<file path="src/rtl/regfile_wb_arbiter.sv">
// regfile_wb_arbiter
//   Round-robin arbiter that shares the single register-file write port among
//   NUM_REQ writeback sources, plus a per-register pending-write scoreboard
//   used by issue logic for RAW hazard detection on two read addresses.
// Ports
//   clock, ctrl_reset_n            clock (rising edge), async active-low reset
//   req_valid/req_addr/req_data    per-requester write requests (packed slices)
//   req_ready                      one-hot grant (combinational)
//   wb_stall                       suppresses all grants this cycle
//   rsv_valid/rsv_addr/rsv_ready   destination reservation handshake
//   rd_addr_a/b, hazard_a/b        hazard lookup (combinational)
//   out_writeEnable/Reg/Data       registered write command to regfile
module regfile_wb_arbiter #(
  parameter int NUM_REQ    = 3,
  parameter int DATA_WIDTH = 32,
  parameter int ADDR_WIDTH = 5,
  parameter int CNT_WIDTH  = 2
) (
  input  logic                           clock,
  input  logic                           ctrl_reset_n,
  input  logic [NUM_REQ-1:0]             req_valid,
  input  logic [NUM_REQ*ADDR_WIDTH-1:0]  req_addr,
  input  logic [NUM_REQ*DATA_WIDTH-1:0]  req_data,
  output logic [NUM_REQ-1:0]             req_ready,
  input  logic                           wb_stall,
  input  logic                           rsv_valid,
  input  logic [ADDR_WIDTH-1:0]          rsv_addr,
  output logic                           rsv_ready,
  input  logic [ADDR_WIDTH-1:0]          rd_addr_a,
  input  logic [ADDR_WIDTH-1:0]          rd_addr_b,
  output logic                           hazard_a,
  output logic                           hazard_b,
  output logic                           out_writeEnable,
  output logic [ADDR_WIDTH-1:0]          out_writeReg,
  output logic [DATA_WIDTH-1:0]          out_writeData
);

  localparam int NREG  = 2**ADDR_WIDTH;
  localparam int PTR_W = $clog2(NUM_REQ);
  localparam logic [CNT_WIDTH-1:0] CNT_MAX = '1;
  localparam logic [PTR_W-1:0]     LAST    = PTR_W'(NUM_REQ - 1);

  logic [PTR_W-1:0]      ptr;
  logic [PTR_W-1:0]      grant_idx;
  logic                  grant_any;
  logic [ADDR_WIDTH-1:0] sel_addr;
  logic [DATA_WIDTH-1:0] sel_data;
  logic [CNT_WIDTH-1:0]  cnt [NREG];
  logic [NREG-1:0]       rsv_hit;
  logic [NREG-1:0]       wr_hit;

  // Two passes give the rotating priority: first the indices at or above
  // ptr, then wrap around to the lowest valid index below it.
  always_comb begin
    grant_any = 1'b0;
    grant_idx = '0;
    if (ctrl_reset_n && !wb_stall) begin
      for (int unsigned i = 0; i < NUM_REQ; i++) begin
        if (!grant_any && req_valid[i] && (i >= 32'(ptr))) begin
          grant_any = 1'b1;
          grant_idx = PTR_W'(i);
        end
      end
      for (int unsigned i = 0; i < NUM_REQ; i++) begin
        if (!grant_any && req_valid[i]) begin
          grant_any = 1'b1;
          grant_idx = PTR_W'(i);
        end
      end
    end
  end

  always_comb begin
    req_ready = '0;
    sel_addr  = '0;
    sel_data  = '0;
    for (int unsigned i = 0; i < NUM_REQ; i++) begin
      req_ready[i] = grant_any && (grant_idx == PTR_W'(i));
      if (req_ready[i]) begin
        sel_addr = req_addr[i*ADDR_WIDTH +: ADDR_WIDTH];
        sel_data = req_data[i*DATA_WIDTH +: DATA_WIDTH];
      end
    end
  end

  assign rsv_ready = !((rsv_addr != '0) && (cnt[rsv_addr] == CNT_MAX));

  assign hazard_a = (rd_addr_a != '0) &&
                    ((cnt[rd_addr_a] != '0) ||
                     (out_writeEnable && (out_writeReg == rd_addr_a)));
  assign hazard_b = (rd_addr_b != '0) &&
                    ((cnt[rd_addr_b] != '0) ||
                     (out_writeEnable && (out_writeReg == rd_addr_b)));

  always_comb begin
    rsv_hit = '0;
    wr_hit  = '0;
    for (int unsigned r = 1; r < NREG; r++) begin
      rsv_hit[r] = rsv_valid && rsv_ready && (rsv_addr == ADDR_WIDTH'(r));
      wr_hit[r]  = grant_any && (sel_addr == ADDR_WIDTH'(r));
    end
  end

  always_ff @(posedge clock or negedge ctrl_reset_n) begin
    if (!ctrl_reset_n) begin
      for (int unsigned r = 0; r < NREG; r++) cnt[r] <= '0;
    end else begin
      cnt[0] <= '0;
      for (int unsigned r = 1; r < NREG; r++) begin
        // A reserve and a write to the same register cancel out, whatever
        // the count; a lone write only decrements a nonzero count.
        if (rsv_hit[r] && !wr_hit[r])
          cnt[r] <= cnt[r] + 1'b1;
        else if (wr_hit[r] && !rsv_hit[r] && (cnt[r] != '0))
          cnt[r] <= cnt[r] - 1'b1;
      end
    end
  end

  always_ff @(posedge clock or negedge ctrl_reset_n) begin
    if (!ctrl_reset_n) begin
      ptr             <= '0;
      out_writeEnable <= 1'b0;
      out_writeReg    <= '0;
      out_writeData   <= '0;
    end else if (grant_any) begin
      ptr             <= (grant_idx == LAST) ? '0 : grant_idx + 1'b1;
      out_writeEnable <= (sel_addr != '0);
      out_writeReg    <= sel_addr;
      out_writeData   <= sel_data;
    end else begin
      out_writeEnable <= 1'b0;
    end
  end

endmodule

</file>
<file path="config.mk">
export PLATFORM = ihp-sg13g2
export DESIGN_NAME = regfile_wb_arbiter
export DESIGN_NICKNAME = d
export VERILOG_FILES = /design/src/rtl/regfile_wb_arbiter.sv
export SDC_FILE = /design/constraint.sdc
export NUM_CORES = 1
export LEC_CHECK = 0
export BUFFER_PORTS_ARGS = -buffer_cell sg13g2_buf_4
export CAP_MARGIN = 5
export CORE_MARGIN = 25
export CORE_UTILIZATION = 29
export DETAILED_ROUTE_END_ITERATION = 8
export GPL_ROUTABILITY_DRIVEN = 0
export SYNTH_ARGS = -nofsm -noshare
export SYNTH_HDL_FRONTEND = slang
export SYNTH_SLANG_ARGS = --single-unit
</file>
<file path="constraint.sdc">
create_clock -name clock -period 3.6 [get_ports clock]
set_input_delay 0 -clock clock [delete_from_list [all_inputs] [get_ports clock]]
set_output_delay 0 -clock clock [all_outputs]
set_load 0.02 [all_outputs]
</file>
# --- Yosys cells after proc, flatten, opt, wreduce, memory -nomap -nowiden ---
# Cells that the tools add are included.
totals:
  reg_bits: 102
  latchBits: 0
  mem_bits_rw: 0
  rom_bits: 0
  in_bits: 133
  out_inout_bits: 44
  elab_cells: 584
  n_memories: 0
op_classes:
  add_sub_neg: 63
  multipliers: 0
  div: 0
  magnitude_cmp: 6
  eq_ne: 67
  shift: 0
  n_mux: 97
  bitwise_logic: 3
  reduce_logical: 313
ops:
  columns: ["op", "count"]
  rows:
  - ["logical AND 1 bit", 173]
  - ["equality test 5 bit, second input constant", 32]
  - ["two-way mux 2 bit", 74]
  - ["nonzero test 2 bit", 64]
  - ["two-way mux 32 bit", 3]
  - ["equality test 5 x 4 -> 1 bit, second input constant", 16]
  - ["logical NOT 1 bit", 69]
  - ["adder 2 x 1 -> 2 bit, second input constant", 32]
  - ["subtractor 2 x 1 -> 2 bit, second input constant", 31]
  - ["equality test 5 x 3 -> 1 bit, second input constant", 8]
  - ["binary-select mux 2 bit (select 5 bit)", 3]
  - ["equality test 5 x 2 -> 1 bit, second input constant", 4]
  - ["nonzero test 5 bit", 4]
  - ["greater-or-equal comparator 6 bit, second input constant", 3]
  - ["inverter 5 -> 6 bit", 3]
  - ["two-way mux 5 bit", 3]
  - ["two-way mux 1 bit", 14]
  - ["equality test 5 x 1 -> 1 bit, second input constant", 2]
  - ["equality test 5 bit", 2]
  - ["equality test 2 bit, second input constant", 2]
  - ["greater-or-equal comparator 1 x 2 -> 1 bit, first input constant", 2]
  - ["equality test 2 x 1 -> 1 bit, second input constant", 1]
  - ["greater-or-equal comparator 2 bit, first input constant", 1]
  - ["logical NOT 2 bit", 1]
  - ["logical OR 1 bit", 2]

# --- Longest topological paths before layout ---
# Gate-level depths: netlist of run 1.
logic_depth:
  ltp_word: 37
  mapped_depth: 13
  ltp_nobuf: 9

# --- Worst setup path after synthesis of run 1 ---
# OpenSTA, ideal clock, no wires.
synth_timing:
  path_type: "register to register"
  startpoint: "reg ptr[1]"
  endpoint: "reg cnt[4] (netlist bit)"
  setup_ns: 0.122
  arrival_time_ns: 1.517
  t_required_ns: 3.478
  slack_ns: 1.961
  stages_incl_launch_ff: 13
  path_buffers: 4
  period_less_slack_ns: 1.639
  cell_sequence: "dfrbpq_1 > buf_2 > a21o_1 > a221oi_1 > buf_4 > nand3_1 > and3_1 > buf_4 > nor3_2 > nand3_1 > buf_2 > mux2_1 > mux2_1"
synth_between:
  elab_chain_cells: 36
  word_cells_on_any_way: 51
  classes_between: "order compare (3); eq/ne (3); mux (22); reduce/logical (23)"
synth_lines:
  columns: ["item", "line", "text"]
  rows:
  - ["start, declared", "43", "logic [PTR_W-1:0] ptr;"]
  - ["start signal, assigned", "127", "ptr <= (grant_idx == LAST) ? '0 : grant_idx + 1'b1;"]
  - ["greater-or-equal comparator 1 x 2 -> 1 bit", "59", "if (!grant_any && req_valid[i] && (i >= 32'(ptr))) begin"]
  - ["logical AND 1 bit", "59", null]
  - ["two-way mux 1 bit", "59", null]
  - ["two-way mux 1 bit", "57", "if (ctrl_reset_n && !wb_stall) begin"]
  - ["logical NOT 1 bit", "59", null]
  - ["logical AND 1 bit (2 in a row)", "59", null]
  - ["two-way mux 1 bit", "59", null]
  - ["two-way mux 1 bit", "57", null]
  - ["(+17 left out)", null, null]
  - ["logical NOT 2 bit", "78", "req_ready[i] = grant_any && (grant_idx == PTR_W'(i));"]
  - ["logical AND 1 bit", "78", null]
  - ["two-way mux 5 bit (3 in a row)", "79", "if (req_ready[i]) begin"]
  - ["equality test 5 bit", "100", "wr_hit[r] = grant_any && (sel_addr == ADDR_WIDTH'(r));"]
  - ["logical AND 1 bit (*)", "100", null]
  - ["logical NOT 1 bit / logical AND 1 bit (equally long branches)", "112, 114", null]
  - ["logical AND 1 bit, on equally long branches", "112, 114", null]
  - ["two-way mux 2 bit / nonzero test 2 bit (equally long branches)", null, null]
  - ["end signal, assigned by index", "113", "cnt[r] <= cnt[r] + 1'b1;"]
  - ["end signal, assigned by index", "115", "cnt[r] <= cnt[r] - 1'b1;"]
  - ["end, declared", "48", "logic [CNT_WIDTH-1:0] cnt [NREG];"]
# Every way passes the cells marked *; elsewhere a longest branch is shown, timed or not. The select of a mux whose other input is x is not followed.
# A chain may end at the register's enable or synchronous reset.

# --- Final worst setup path of run 1 ---
layout_timing:
  startpoint: "reg ptr[1]"
  endpoint: "reg cnt[40] (netlist bit)"
layout_between:
  elab_chain_cells: 36
  word_cells_on_any_way: 51
  classes_between: "order compare (3); eq/ne (3); mux (22); reduce/logical (23)"
layout_lines:
  columns: ["item", "line"]
  rows:
  - ["greater-or-equal comparator 1 x 2 -> 1 bit", "59"]
  - ["logical AND 1 bit", "59"]
  - ["two-way mux 1 bit", "59"]
  - ["two-way mux 1 bit", "57"]
  - ["logical NOT 1 bit", "59"]
  - ["logical AND 1 bit (2 in a row)", "59"]
  - ["two-way mux 1 bit", "59"]
  - ["two-way mux 1 bit", "57"]
  - ["(+17 left out)", null]
  - ["logical NOT 2 bit", "78"]
  - ["logical AND 1 bit", "78"]
  - ["two-way mux 5 bit (3 in a row)", "79"]
  - ["equality test 5 x 4 -> 1 bit", "100"]
  - ["logical AND 1 bit (*)", "100"]
  - ["logical NOT 1 bit / logical AND 1 bit (equally long branches)", "112, 114"]
  - ["logical AND 1 bit, on equally long branches", "112, 114"]
  - ["two-way mux 2 bit / nonzero test 2 bit (equally long branches)", null]
# Marked as above.

==> run metrics, run 1 <==
Worst-Margin Slew=0.579 ns; Max Clock Skew=0.0128 ns; status=finished with violations; Final #Nets=1303; CP most frequent cell=buf_1; commonest non-fill, non-tap cell in the layout=buf_4; drt initial violations=381; DRT Pass-1 Iters=4; Well Taps=0; Die W=264 um; total CTS buffers=17; via/cell ratio=6.52; Yosys cell types=34; Post-DRT Antenna Nets=0; crit path DAT=2.78 ns; clock root cell=buf_8; crit path kind=register to register; crit-path leading delay family=buffers and inverters; RSZ-0062 raised after global routing=false; drt drc=0; failing checks=max-fanout violations; Synthesized Nets=1054; H-tree depth=4; fin. max-slew vios=0; Starting Density=29.4%; Setup TNS=0 ns; ys flop type=dfrbpq_1; non-filler cells, final=1178; fin util=39.0%; CP Cell Sequence=a21o_1 -> a221oi_1 -> buf_1 -> nand2_1 -> inv_2 -> a221oi_1 -> nor2_1 -> buf_1 -> buf_1 -> buf_1 -> nand2_1 -> xnor2_1 -> a21oi_1; global route total overflow=0; hpwl dp=30600 um; worst relative slew slack=76.9%; Yosys top cell by area=dfrbpq_1; hold path cells=4; Area Overhead vs Synth=32.4%; WL per Instance=32.4 um; Yosys reg bits=102; top-area cell type share of the netlist area=37.5%; register area share after synthesis=37.5%; Clock transition at path regs=0.03 ns; wire length on Metal4=1770 um; clk sink count=102; drt total wl=38100 um; Synth area leaders=dfrbpq_1 (38%), a21oi_1 (7.0%), mux4_1 (6.0%); # resized after CTS=0; dpl cells=1078; IO Pins=177; Power Dens Cells=221 nW/um2; Metal3 WL=18400 um; Leak=1860 nW; overall routing resource usage=7.23%; row count=56; Synth Area per Inst=14.5 um2; minimum clock period=2.61 ns; final setup fails=0; Max-cap violations=0; die area=69800 um2; worst reg-to-reg path cell count=13; maximum clock insertion buffer count=2; Post-Synthesis Cells=921; CTS tree=done; largest net degree at the start of global routing=17; YS warnings=1; Crit. End Element=register; CP Depth=13; WP buf/inv=5; Core Region=45200 um2; buffers added on ports=176; highest metal used=Metal5; share of cells above drive strength 1=17.3%; Max VDD drop=0.00440 V; max-fanout violation count=1; Clock Latency Late Sink=0.31 ns; Req. time, crit path=3.77 ns; Metal2 Routed Length=17900 um; crit path max fanout=8; synthesized cell area=13300 um2; CP peak stage delay=0.47 ns; Hold Vio Cnt, Final=0; Hold Crit Class=input port to register; Die Y=264 um; Startpoint Class=register; critical path's slowest cell=a221oi_1; initial antenna violation count=0; diode count=0; number of global-route vias before repair=7836; FMAX=0.383 GHz; Vias=7676; most frequent cells in the layout=buf_4 (176), a21oi_1 (102), dfrbpq_1 (102); Power Total=3.90 mW; Tcrit/Tclk final=72.4%; first-pass GRT wire length=56900 um
==> synth_stat cells, types with 3 or more instances <==
cell type	n
mux4_1	21
and2_1	32
nor3_1	32
a21oi_1	102
nor4_1	4
nand4_1	3
mux2_1	20
buf_4	4
nand2_1	82
a22oi_1	60
buf_2	12
nor2b_1	13
xor2_1	13
and4_1	11
or2_1	9
nand2b_1	34
a21o_1	37
dfrbpq_1	102
a221oi_1	5
inv_1	34
buf_8	3
nand3b_1	8
nand3_1	51
xnor2_1	4
and3_1	13
nor2_1	85
nor3_2	6
o21ai_1	47
buf_1	67
==> worst min-delay path, delay by kind of cell <==
kind	cells	cell delay, ns
AOI/OAI and AO/OA	1	0.08
buffers and inverters	1	0.06
and+or+nand+nor	2	0.14
==> sequential cells by signal, indices dropped and copies added, names as in the netlist <==
| register | cells |
|---|---|
| out_writeData | 32 |
| ptr | 2 |
| cnt | 62 |
| out_writeReg | 5 |
| out_writeEnable | 1 |
==> path summary, 6_finish.rpt <==
check                                        startpoint  slack (ns)                             to
min in group asynchronous                  ctrl_reset_n        0.10  out_writeData[11]$_DFFE_PN0P_
max                                  ptr[1]$_DFFE_PN0P_        0.99            cnt[40]$_DFFE_PN0P_
min                                         req_addr[2]        0.04    out_writeReg[2]$_DFFE_PN0P_
max in group asynchronous                  ctrl_reset_n        2.27  out_writeData[19]$_DFFE_PN0P_
min reg2reg                out_writeData[2]$_DFFE_PN0P_        0.31   out_writeData[2]$_DFFE_PN0P_
max reg2reg                          ptr[1]$_DFFE_PN0P_        0.99            cnt[40]$_DFFE_PN0P_
==> power by group <==
part / internal, mW / switching, mW
clock: 0.674 / 0.355
sequential: 1.81 / 0.166
combinational: 0.494 / 0.405
total: 2.97 / 0.926
==> routing by layer <==
metal   global-route usage, %  vias to the layer above
Metal1                      -                     3845
Metal5                      0                        -
Metal3                   12.5                      247
Metal4                  0.436                        5
Metal2                   16.4                     3579
==> stage by stage <==
stage	setup slack [ns]	hold WS, ns	instance area [um2]
3_5_place_dp	1.00	0.199	15600
2_1_floorplan	1.96	0.0970	13300
3_3_place_gp	1.17	0.209	15600
4_1_cts	0.979	0.00877	17600
5_1_grt	0.709	0.0176	17600
6_report	0.992	0.0372	17600
==> repair_timing <==
action                    CTS  global route
hold buffers               73             0
hold endpoints to repair   33             0
setup buffers               0             0
==> kinds of logic after synthesis <==
logic type | share of synthesized area, %
AOI/OAI and AO/OA | 19.1
xor gates and xnor gates | 1.85
buffers and inverters | 6.89
DFF | 37.5
muxes | 8.74
and+or+nand+nor | 25.8
==> area by class of cell <==
class | count | area [um2]
clock buffers | 17 | 749
inverters | 35 | 192
clock inverters | 10 | 54.4
repair buffers | 316 | 4230
fillers | 2794 | 27600
multi-input cells | 698 | 7400
flip-flops and latches | 102 | 5000
No activity file was read; power rests on OpenSTA's default activity.
==> run 2: changes to the inputs <==
- clock period: 3.6 -> 2.4 ns (I/O delays scaled with it)
==> run 2 against run 1 <==
Compared with the run above:
- the run still ends with max-fanout violations unresolved
- total power grew 50%
- fmax rose by 16%
- utilization grew 0.16 points
- worst hold slack improved by 0.0029 ns
- clock power rose by 50%
- sequential power grew 50%
- die area did not move
- largest power group unchanged
==> run metrics, run 2 (same netlist as run 1, synthesis figures left out) <==
Setup TNS=0 ns; Finished Cell Area=17700 um2; reg2reg start=ptr[1]$_DFFE_PN0P_; IO Pins=177; wire length on Metal4=1130 um; Max-cap violations=0; Max Clock Skew=0.00829 ns; FMAX=0.446 GHz; Vias=7627; Die Y=264 um; crit path kind=register to register; worst hold endpoint=out_writeData[7]$_DFFE_PN0P_; crit path max fanout=8; Req. time, crit path=2.59 ns; row count=56; total CTS buffers=17; fin. max-slew vios=0; Hold Crit Class=input port to register; Worst-Margin Slew=0.404 ns; WP buf/inv=5; drt total wl=38400 um; hpwl dp=30600 um; crit-path leading delay family=buffers and inverters; Starting Density=29.4%; worst relative slew slack=83.9%; Clock transition at path regs=0.03 ns; number of global-route vias before repair=7643; CP most frequent cell=buf_1; failing checks=max-fanout violations; drt drc=0; Metal2 Routed Length=18700 um; most frequent cells in the layout=buf_4 (176), a21oi_1 (102), dfrbpq_1 (102); maximum clock insertion buffer count=2; Leak=1850 nW; via/cell ratio=6.44; Hold Vio Cnt, Final=0; Well Taps=0; largest registers=cnt: 62 flops, out_writeData: 32 flops, out_writeReg: 5 flops; Area Overhead vs Synth=33.0%; CP Cell Sequence=nand2b_1 -> a21o_1 -> a21oi_1 -> buf_1 -> buf_1 -> buf_1 -> a22oi_1 -> dlygate4sd3_1 -> nand2_1 -> dlygate4sd3_1; crit path DAT=2.43 ns; global route total overflow=0; status=finished with violations; # fillers=2821; hold_ws=0.0401 ns; Crit. End Element=register; Power Total=5.86 mW; final setup fails=0; Tcrit/Tclk final=93.5%; worst hold start=req_data[7]; first-pass GRT wire length=56800 um; hold path cells=4; Clock Latency Late Sink=0.31 ns; Largest register FFs=62; Metal3 WL=18600 um; largest net degree at the start of global routing=17; reg2reg end=out_writeData[9]$_DFFE_PN0P_; die area=69800 um2; Post-DRT Antenna Nets=0; CP peak stage delay=0.40 ns; drt initial violations=417; CP Depth=10; WL per Instance=32.5 um; worst reg-to-reg path cell count=10; Top reg by flops=cnt; DRT Pass-1 Iters=5; Core Region=45200 um2; minimum clock period=2.24 ns; Placed Area=15700 um2; RSZ-0062 raised after global routing=false; R2R setup slack=0.16 ns; initial antenna violation count=0; buffers added on ports=176; max-fanout violation count=1; commonest non-fill, non-tap cell in the layout=buf_4; share of cells above drive strength 1=17.8%; critical path's slowest cell=dlygate4sd3_1; clock root cell=buf_8; diode count=0; H-tree depth=4; Max VDD drop=0.0133 V; Final #Nets=1309; Startpoint Class=register; overall routing resource usage=7.26%; Die W=264 um; clk sink count=102; Power Dens Cells=331 nW/um2; CTS tree=done
==> run 2: changes by cell type in the layout (fill, tap and decap cells not counted) <==
cell and change:
dlygate4sd3_1 +2, buf_2 +7, buf_1 -3
==> run 2: metal layers <==
layer	vias up	global-route usage, %	part of all wire (%)
Metal5	-	0	0.17
Metal2	3564	16.6	49
Metal4	6	0.193	2.9
Metal3	197	12.6	48
Metal1	3860	-	-
==> run 2: worst register-to-register path: stages, from the launching register on <==
cell and delay [ns]:
dfrbpq_1 0.22, nand2b_1 0.12, a21o_1 0.13, a21oi_1 0.14, buf_1 0.19, buf_1 0.20
buf_1 0.22, a22oi_1 0.12, dlygate4sd3_1 0.40, nand2_1 0.04, dlygate4sd3_1 0.36
==> run 2: how the worst max path moves through the flow <==
stage                        from                       endpoint  slack, ns
2_1_floorplan  ptr[1]$_DFFE_PN0P_             cnt[4]$_DFFE_PN0P_       0.76
3_3_place_gp   ptr[1]$_DFFE_PN0P_            cnt[42]$_DFFE_PN0P_       0.37
3_5_place_dp   ptr[1]$_DFFE_PN0P_            cnt[42]$_DFFE_PN0P_       0.28
4_1_cts        ptr[1]$_DFFE_PN0P_  out_writeData[20]$_DFFE_PN0P_       0.04
5_1_grt        ptr[1]$_DFFE_PN0P_  out_writeData[21]$_DFFE_PN0P_       0.03
6_report       ptr[1]$_DFFE_PN0P_   out_writeData[9]$_DFFE_PN0P_       0.16
==> run 2: final cells by class <==
class,instances,area [um2],share of cell area [%]
clock inverter,10,54.4,0.308
timing repair buffer,322,4310,24.3
multi-input combinational,698,7400,41.8
inverter,35,192,1.09
clock buffer,17,749,4.23
sequential,102,5000,28.2
==> run 2: timing repair <==
item | CTS | global route
endpoints found under the setup margin | 0 | 9
endpoints found under the hold margin | 33 | 0
hold buffers | 75 | 0
setup buffers | 0 | 1
gates resized for setup | 0 | 4
==> run 2: per-stage QoR <==
stage / std cells / util (%) / setup WS (ns)
after floorplan: 921 / - / 0.761
after global placement: 1081 / 34.6 / 0.372
after detailed placement: 1081 / 34.6 / 0.277
after CTS: 1183 / 39.1 / 0.0425
after global routing: 1184 / 39.1 / 0.0287
final: 1184 / 39.1 / 0.155
==> run 2: power by group <==
group	switching, mW	internal [mW]	total [mW]
logic	0.611	0.742	1.35
registers	0.251	2.71	2.96
clock network	0.529	1.01	1.54
total	1.39	4.46	5.86
==> run 3: changes to the inputs <==
- CORE_MARGIN: 25 -> 20
==> run 3 against run 2 <==
Compared with the run above:
- the run still ends with max-fanout violations unresolved
- design area down 0.76%
- register-to-register slack better by 0.12 ns
- routed wire length shrank 6.4%
- fmax grew 3.9%
- clock-buffer cell count unchanged
- sequential power about the same
- via count decreased by 2.9%
- cell count fell by 0.84%
- critical path depth is 1 higher
- clock power barely moved
- global-route usage is essentially flat
- critical path type is now input port to register
==> run metrics, run 3 (same netlist as run 1, synthesis figures left out) <==
minimum clock period=2.16 ns; status=finished with violations; dpl cells=1078; Power Total=5.82 mW; drt drc=0; number of global-route vias before repair=7629; Final #Nets=1299; non-filler cells, final=1174; via/cell ratio=6.31; hpwl dp=28900 um; Storage cell area=5000 um2; Starting Density=29.9%; row count=55; FMAX=0.463 GHz; drt total wl=36000 um; commonest non-fill, non-tap cell in the layout=buf_4; # fillers=2775; initial antenna violation count=0; clock root cell=buf_8; final setup fails=0; Die W=254 um; IO Pins=177; Vias=7408; share of cells above drive strength 1=17.5%; Hold Crit Class=input port to register; Clock Latency Late Sink=0.31 ns; Tcrit/Tclk final=90.0%; largest registers=cnt: 62 flops, out_writeData: 32 flops, out_writeReg: 5 flops; Max VDD drop=0.0116 V; fin. max-slew vios=0; Largest register FFs=62; Setup TNS=0 ns; WL per Instance=30.6 um; total CTS buffers=17; Hold Vio Cnt, Final=0; largest net degree at the start of global routing=17; Worst-Margin Slew=0.451 ns; most frequent cells in the layout=buf_4 (176), dfrbpq_1 (102), a21oi_1 (101); buffers added on ports=176; worst relative slew slack=82.0%; crit path DAT=2.34 ns; Multi-input gate area=7400 um2; H-tree depth=4; Top reg by flops=cnt; Crit. End Element=register; max-fanout violation count=1; CTS tree=done; Max-cap violations=0; RSZ-0062 raised after global routing=false; Well Taps=0; die area=64600 um2; Area Overhead vs Synth=32.0%; setup ws final=0.239 ns; Req. time, crit path=2.58 ns; maximum clock insertion buffer count=2; Die Y=254 um; clk sink count=102; first-pass GRT wire length=53900 um; overall routing resource usage=7.30%; Startpoint Class=input port; drt initial violations=385; crit path max fanout=8; failing checks=max-fanout violations; global route total overflow=0; Clock transition at path regs=0.03 ns; Max Clock Skew=0.0165 ns; Power Dens Cells=332 nW/um2; DRT Pass-1 Iters=4; Core Region=44500 um2; crit path kind=input port to register; Leak=1810 nW; Post-DRT Antenna Nets=0; Place WS=0.323 ns; diode count=0
run 3: per-stage QoR:
stage / area [um2] / util, % / hold slack [ns]
2_1_floorplan: 13300 / - / 0.0970
6_report: 17600 / 39.5 / 0.0264
3_3_place_gp: 15600 / 35.1 / 0.197
3_5_place_dp: 15600 / 35.1 / 0.199
5_1_grt: 17600 / 39.5 / 0.00305
4_1_cts: 17600 / 39.4 / 0.00222
run 3: layout make-up:
class                      count  area share (%)
timing repair buffer         312            23.7
multi-input combinational    698            42.1
clock buffer                  17            4.27
sequential                   102            28.5
inverter                      35            1.10
clock inverter                10           0.310
run 3: worst paths after layout:
check	start	end	slack [ns]	depth (start not counted)
min reg2reg	out_writeData[7]$_DFFE_PN0P_	out_writeData[7]$_DFFE_PN0P_	0.31	1
min in group asynchronous	ctrl_reset_n	ptr[0]$_DFFE_PN0P_	0.29	2
max in group asynchronous	ctrl_reset_n	cnt[19]$_DFFE_PN0P_	1.15	6
min	req_addr[2]	out_writeReg[2]$_DFFE_PN0P_	0.03	4
max	ctrl_reset_n	out_writeData[18]$_DFFE_PN0P_	0.24	11
max reg2reg	ptr[1]$_DFFE_PN0P_	cnt[42]$_DFFE_PN0P_	0.28	12
run 3: metal layers:
layer	share of wire, %	vias up	wire [um]	global-route usage [%]
Metal5	0.019	-	7	0
Metal4	2.7	2	963	0.207
Metal3	47	172	16900	12.2
Metal2	50	3390	18100	17.4
Metal1	-	3844	-	-
run 3: worst max-delay path, stage by stage:
cell           delay [ns]
dlygate4sd3_1        0.35
buf_4                0.13
nor2b_1              0.24
nand2_1              0.12
a21oi_2              0.16
buf_1                0.23
buf_1                0.21
a22oi_1              0.10
dlygate4sd3_1        0.39
nand2_1              0.04
dlygate4sd3_1        0.37
run 3: timing repair:
item	4_1_cts	5_1_grt
endpoints found under the setup margin	0	1
hold buffers	69	0
hold endpoints to repair	36	0
setup buffers	0	0
gates resized for setup	0	1
run 3: power breakdown:
part	total (mW)	internal [mW]	switching, mW
Combinational	1.34	0.738	0.597
Clock	1.53	1.01	0.517
Sequential	2.96	2.71	0.247
Total	5.82	4.46	1.36
